**src/rtl/hc74_pkg.sv**
```systemverilog
// Shared definitions for the 74xx board-level glue-logic models.
package hc74_pkg;

    // Gate count of a 74x04 package.
    localparam int HEX_WIDTH = 6;

    // Per-gate value loaded into output registers during reset.
    localparam logic HEX_RESET_BIT = 1'b0;

    // Default reset vector for a full 74x04 channel.
    localparam logic [HEX_WIDTH-1:0] HEX_RESET_VALUE = {HEX_WIDTH{HEX_RESET_BIT}};

    // Number of gates per package across the 74xx family.
    typedef enum logic [2:0] {
        GATES_1 = 3'd1,
        GATES_2 = 3'd2,
        GATES_4 = 3'd4,
        GATES_6 = 3'd6
    } gate_count_e;

endpackage

```
**src/rtl/hex_inverter_74x04_inverter_gate.sv**
```systemverilog
// Single NOT gate with an optional output flop for synchronous datapaths.
module inverter_gate
    import hc74_pkg::*;
#(
    parameter bit   REGISTERED = 1'b0,
    parameter logic RESET_BIT  = HEX_RESET_BIT
) (
    input  logic clk,
    input  logic rst_n,
    input  logic a,
    output logic y
);

    logic y_d;

    // Gate function.
    always_comb begin
        y_d = ~a;
    end

    generate
        if (REGISTERED) begin : g_reg
            logic y_q;

            // Output flop, cleared asynchronously so reset needs no clock.
            always_ff @(posedge clk or negedge rst_n) begin
                if (!rst_n) y_q <= RESET_BIT;
                else        y_q <= y_d;
            end

            assign y = y_q;
        end else begin : g_comb
            // Clock and reset have no role in the combinational gate.
            logic unused_clk_rst;
            assign unused_clk_rst = clk ^ rst_n;
            assign y = y_d;
        end
    endgenerate

endmodule

```
**src/rtl/hex_inverter_74x04.sv**
```systemverilog
// 74x04 hex inverter: a bused 6-gate channel and a split channel built from
// individually instantiated gates. The channels share no logic.
module hex_inverter_74x04
    import hc74_pkg::*;
#(
    parameter int               WIDTH       = HEX_WIDTH,
    parameter bit               REGISTERED  = 1'b0,
    parameter logic [WIDTH-1:0] RESET_VALUE = {WIDTH{HEX_RESET_BIT}}
) (
    input  logic             clk,
    input  logic             rst_n,
    input  logic [WIDTH-1:0] a_bus,
    output logic [WIDTH-1:0] y_bus,
    input  logic [WIDTH-1:0] a_split,
    output logic [WIDTH-1:0] y_split
);

    logic [WIDTH-1:0] y_bus_d;

    // Bused channel: one vector inversion.
    always_comb begin
        y_bus_d = ~a_bus;
    end

    generate
        if (REGISTERED) begin : g_bus_reg
            logic [WIDTH-1:0] y_bus_q;

            // Bused output register; reset overrides any pending capture.
            always_ff @(posedge clk or negedge rst_n) begin
                if (!rst_n) y_bus_q <= RESET_VALUE;
                else        y_bus_q <= y_bus_d;
            end

            assign y_bus = y_bus_q;
        end else begin : g_bus_comb
            assign y_bus = y_bus_d;
        end
    endgenerate

    // Split channel: one gate instance per bit, each with its own flop when
    // registered, so no bit can disturb another.
    generate
        for (genvar i = 0; i < WIDTH; i++) begin : g_gate
            inverter_gate #(
                .REGISTERED (REGISTERED),
                .RESET_BIT  (RESET_VALUE[i])
            ) u_gate (
                .clk   (clk),
                .rst_n (rst_n),
                .a     (a_split[i]),
                .y     (y_split[i])
            );
        end
    endgenerate

endmodule

```
**config.mk**
```make
export PLATFORM = ihp-sg13g2
export DESIGN_NAME = hex_inverter_74x04
export DESIGN_NICKNAME = d
export VERILOG_FILES = /design/src/rtl/hc74_pkg.sv /design/src/rtl/hex_inverter_74x04_inverter_gate.sv /design/src/rtl/hex_inverter_74x04.sv
export SDC_FILE = /design/constraint.sdc
export NUM_CORES = 1
export LEC_CHECK = 0
export BUFFER_PORTS_ARGS = -buffer_cell sg13g2_buf_2
export CELL_PAD_IN_SITES_DETAIL_PLACEMENT = 0
export CELL_PAD_IN_SITES_GLOBAL_PLACEMENT = 1
export CORE_AREA = 30 30 93 96
export DETAILED_ROUTE_END_ITERATION = 16
export DIE_AREA = 0 0 123 126
export PLACE_DENSITY = 0.47
export SKIP_LAST_GASP = 1
export SYNTH_ARGS = -nofsm -noshare
export SYNTH_HDL_FRONTEND = slang
export SYNTH_HIERARCHICAL = 1
export SYNTH_SLANG_ARGS = --single-unit
```
**constraint.sdc**
```tcl
create_clock -name vclk -period 0.8
set_input_delay 0.08 -clock vclk [all_inputs]
set_output_delay 0.08 -clock vclk [all_outputs]
set_load 0.005 [all_outputs]
```
==> flow_summary.toml <==
[critical_path]
path_max_fanout = 1
end_kind = "primary output"
worstPathBufferInverterCount = 3
start_kind = "input port"
arrival_ns = 0.24
path_cells = "buf_2, inv_2, buf_2"
worstPathRequired_ns = 0.72
worst_path_largest_cell_delay_ns = 0.07
cp_slowest_cell = "buf_2"
crit_type = "input port to primary output"
cp_top_family = "buffers and inverters"
crit_top_cell = "buf_2"

[logic_synthesis]
yosysWarnings = 2
synth_top_area_share_pct = 100
syn_area_um2 = 87.1
yosysSeqAreaShare_pct = 0
synth_cell_type_count = 1
ys_top_cells_by_area = "inv_2"
synth_area_per_cell_um2 = 7.26
synth_area_leader_cell = "inv_2"
netlist_instances = 12
synth_nets = 26

[sta]
tns_ns = 0
finalMaxSlewViolations = 0
fin_crit_sh_pct = 40.3
final_hold_viol_count = 0
slew_headroom_pct = 98.4
drv_fanout = 0
tightest_slew_ns = 0.0401
fin_ws_ns = 0.477
fmax_ghz = 3.10
setup_viol = 0
rsz0062_at_grt = "no"
whs_ns = 0.307
fin_crit_ns = 0.323

[power]
combPwrFrac_pct = 99.6
p_sw_uw = 25.4
internal_power_uw = 33.2
p_seq_share_pct = 0
p_leak_nw = 229
maxPowerGroup = "combinational cells"
comb_cell_power_uw = 58.7
total_power_uw = 58.9
seq_power_uw = 0
power_switching_share_pct = 43.2
power.density_nw_per_um2 = 193
peakVddDrop_mv = 0.353

[finish]
comb.multi_input.count = 0
clkbuf_count = 0
design_area_um2 = 305
seq_cell_count = 0
seqCellArea_um2 = 0
fillers = 330
multi_input_area_um2 = 0
final-instance-count-excl-fill = 36
post-route-util_pct = 7.60
area_growth_pct = 250
antennaDiodeCount = 0
layout-drive-gt1-share_pct = 100
nets = 52

[global_route]
globalRouteOverflowTotal = 0
grt_max_degree = 2
track_usage_pct = 1.20
grt_antenna_before_repair = 0
grt_pass1_wl_mm = 1.81
grt_pass1_vias = 162

[drt]
ant_nets = 0
avgViaCountPerCell = 3.92
finalWirelength_mm = 1.42
num_vias = 141
drc = 0
drtIter0Drc = 3
dr.pass1.iters = 2
wl_per_cell_um = 39.5

[die]
core_um2 = 4010
io_pins = 26
num_rows = 17
tap_cells = 0
fp.dieArea_um2 = 15500
die_w_um = 123
die_h_um = 126
initial_core_util_pct = 2.17

[placed_design]
place_worst_setup_slack_ns = 0.474
hpwl_mm = 1.39
dp.cells = 36
gp_congestion = 0.590
dpl_cell_area_um2 = 305
port-buffer-count = 24

[run]
cap_violations = 0

[outcome]
status = "completed"

[cts]
cts_resized = 0
hold_buffers = 0
postCtsSetupBuffers = 0

[hold_path]
hp-class = "input port to primary output"
==> cell usage in the layout (no fill, tap or decap) <==
master and n:
inv_2 12, buf_2 24
==> logic make-up (layout without fill, tap and decap cells) <==
logic type,Yosys count,count (layout),synth area share (%)
buffers and inverters,12,36,100
==> final timing paths <==
path  startpoint         end  slack [ns]  depth (start not counted)
min     a_bus[0]    y_bus[0]        0.31                          3
max   a_split[3]  y_split[3]        0.48                          3
==> cell type report <==
class           instances  share of cell area, %
repair buffers         24                   71.4
inverters              12                   28.6
==> layer usage <==
layer   wire (um)  track usage (%)
Metal3        937             2.75
Metal4          0                0
Metal5          0                0
Metal2        485             1.94
==> power groups by stage <==
stage | sequential [mW] | clock (mW) | combinational (mW)
global route | 0 | 0 | 0.0657
CTS | 0 | 0 | 0.0615
floorplan | 0 | 0 | 0.00930
detailed placement | 0 | 0 | 0.0612
global placement | 0 | 0 | 0.0614
==> cells in the mapped netlist <==
cell	count
inv_2	12
(Power assumes the default switching activity.)
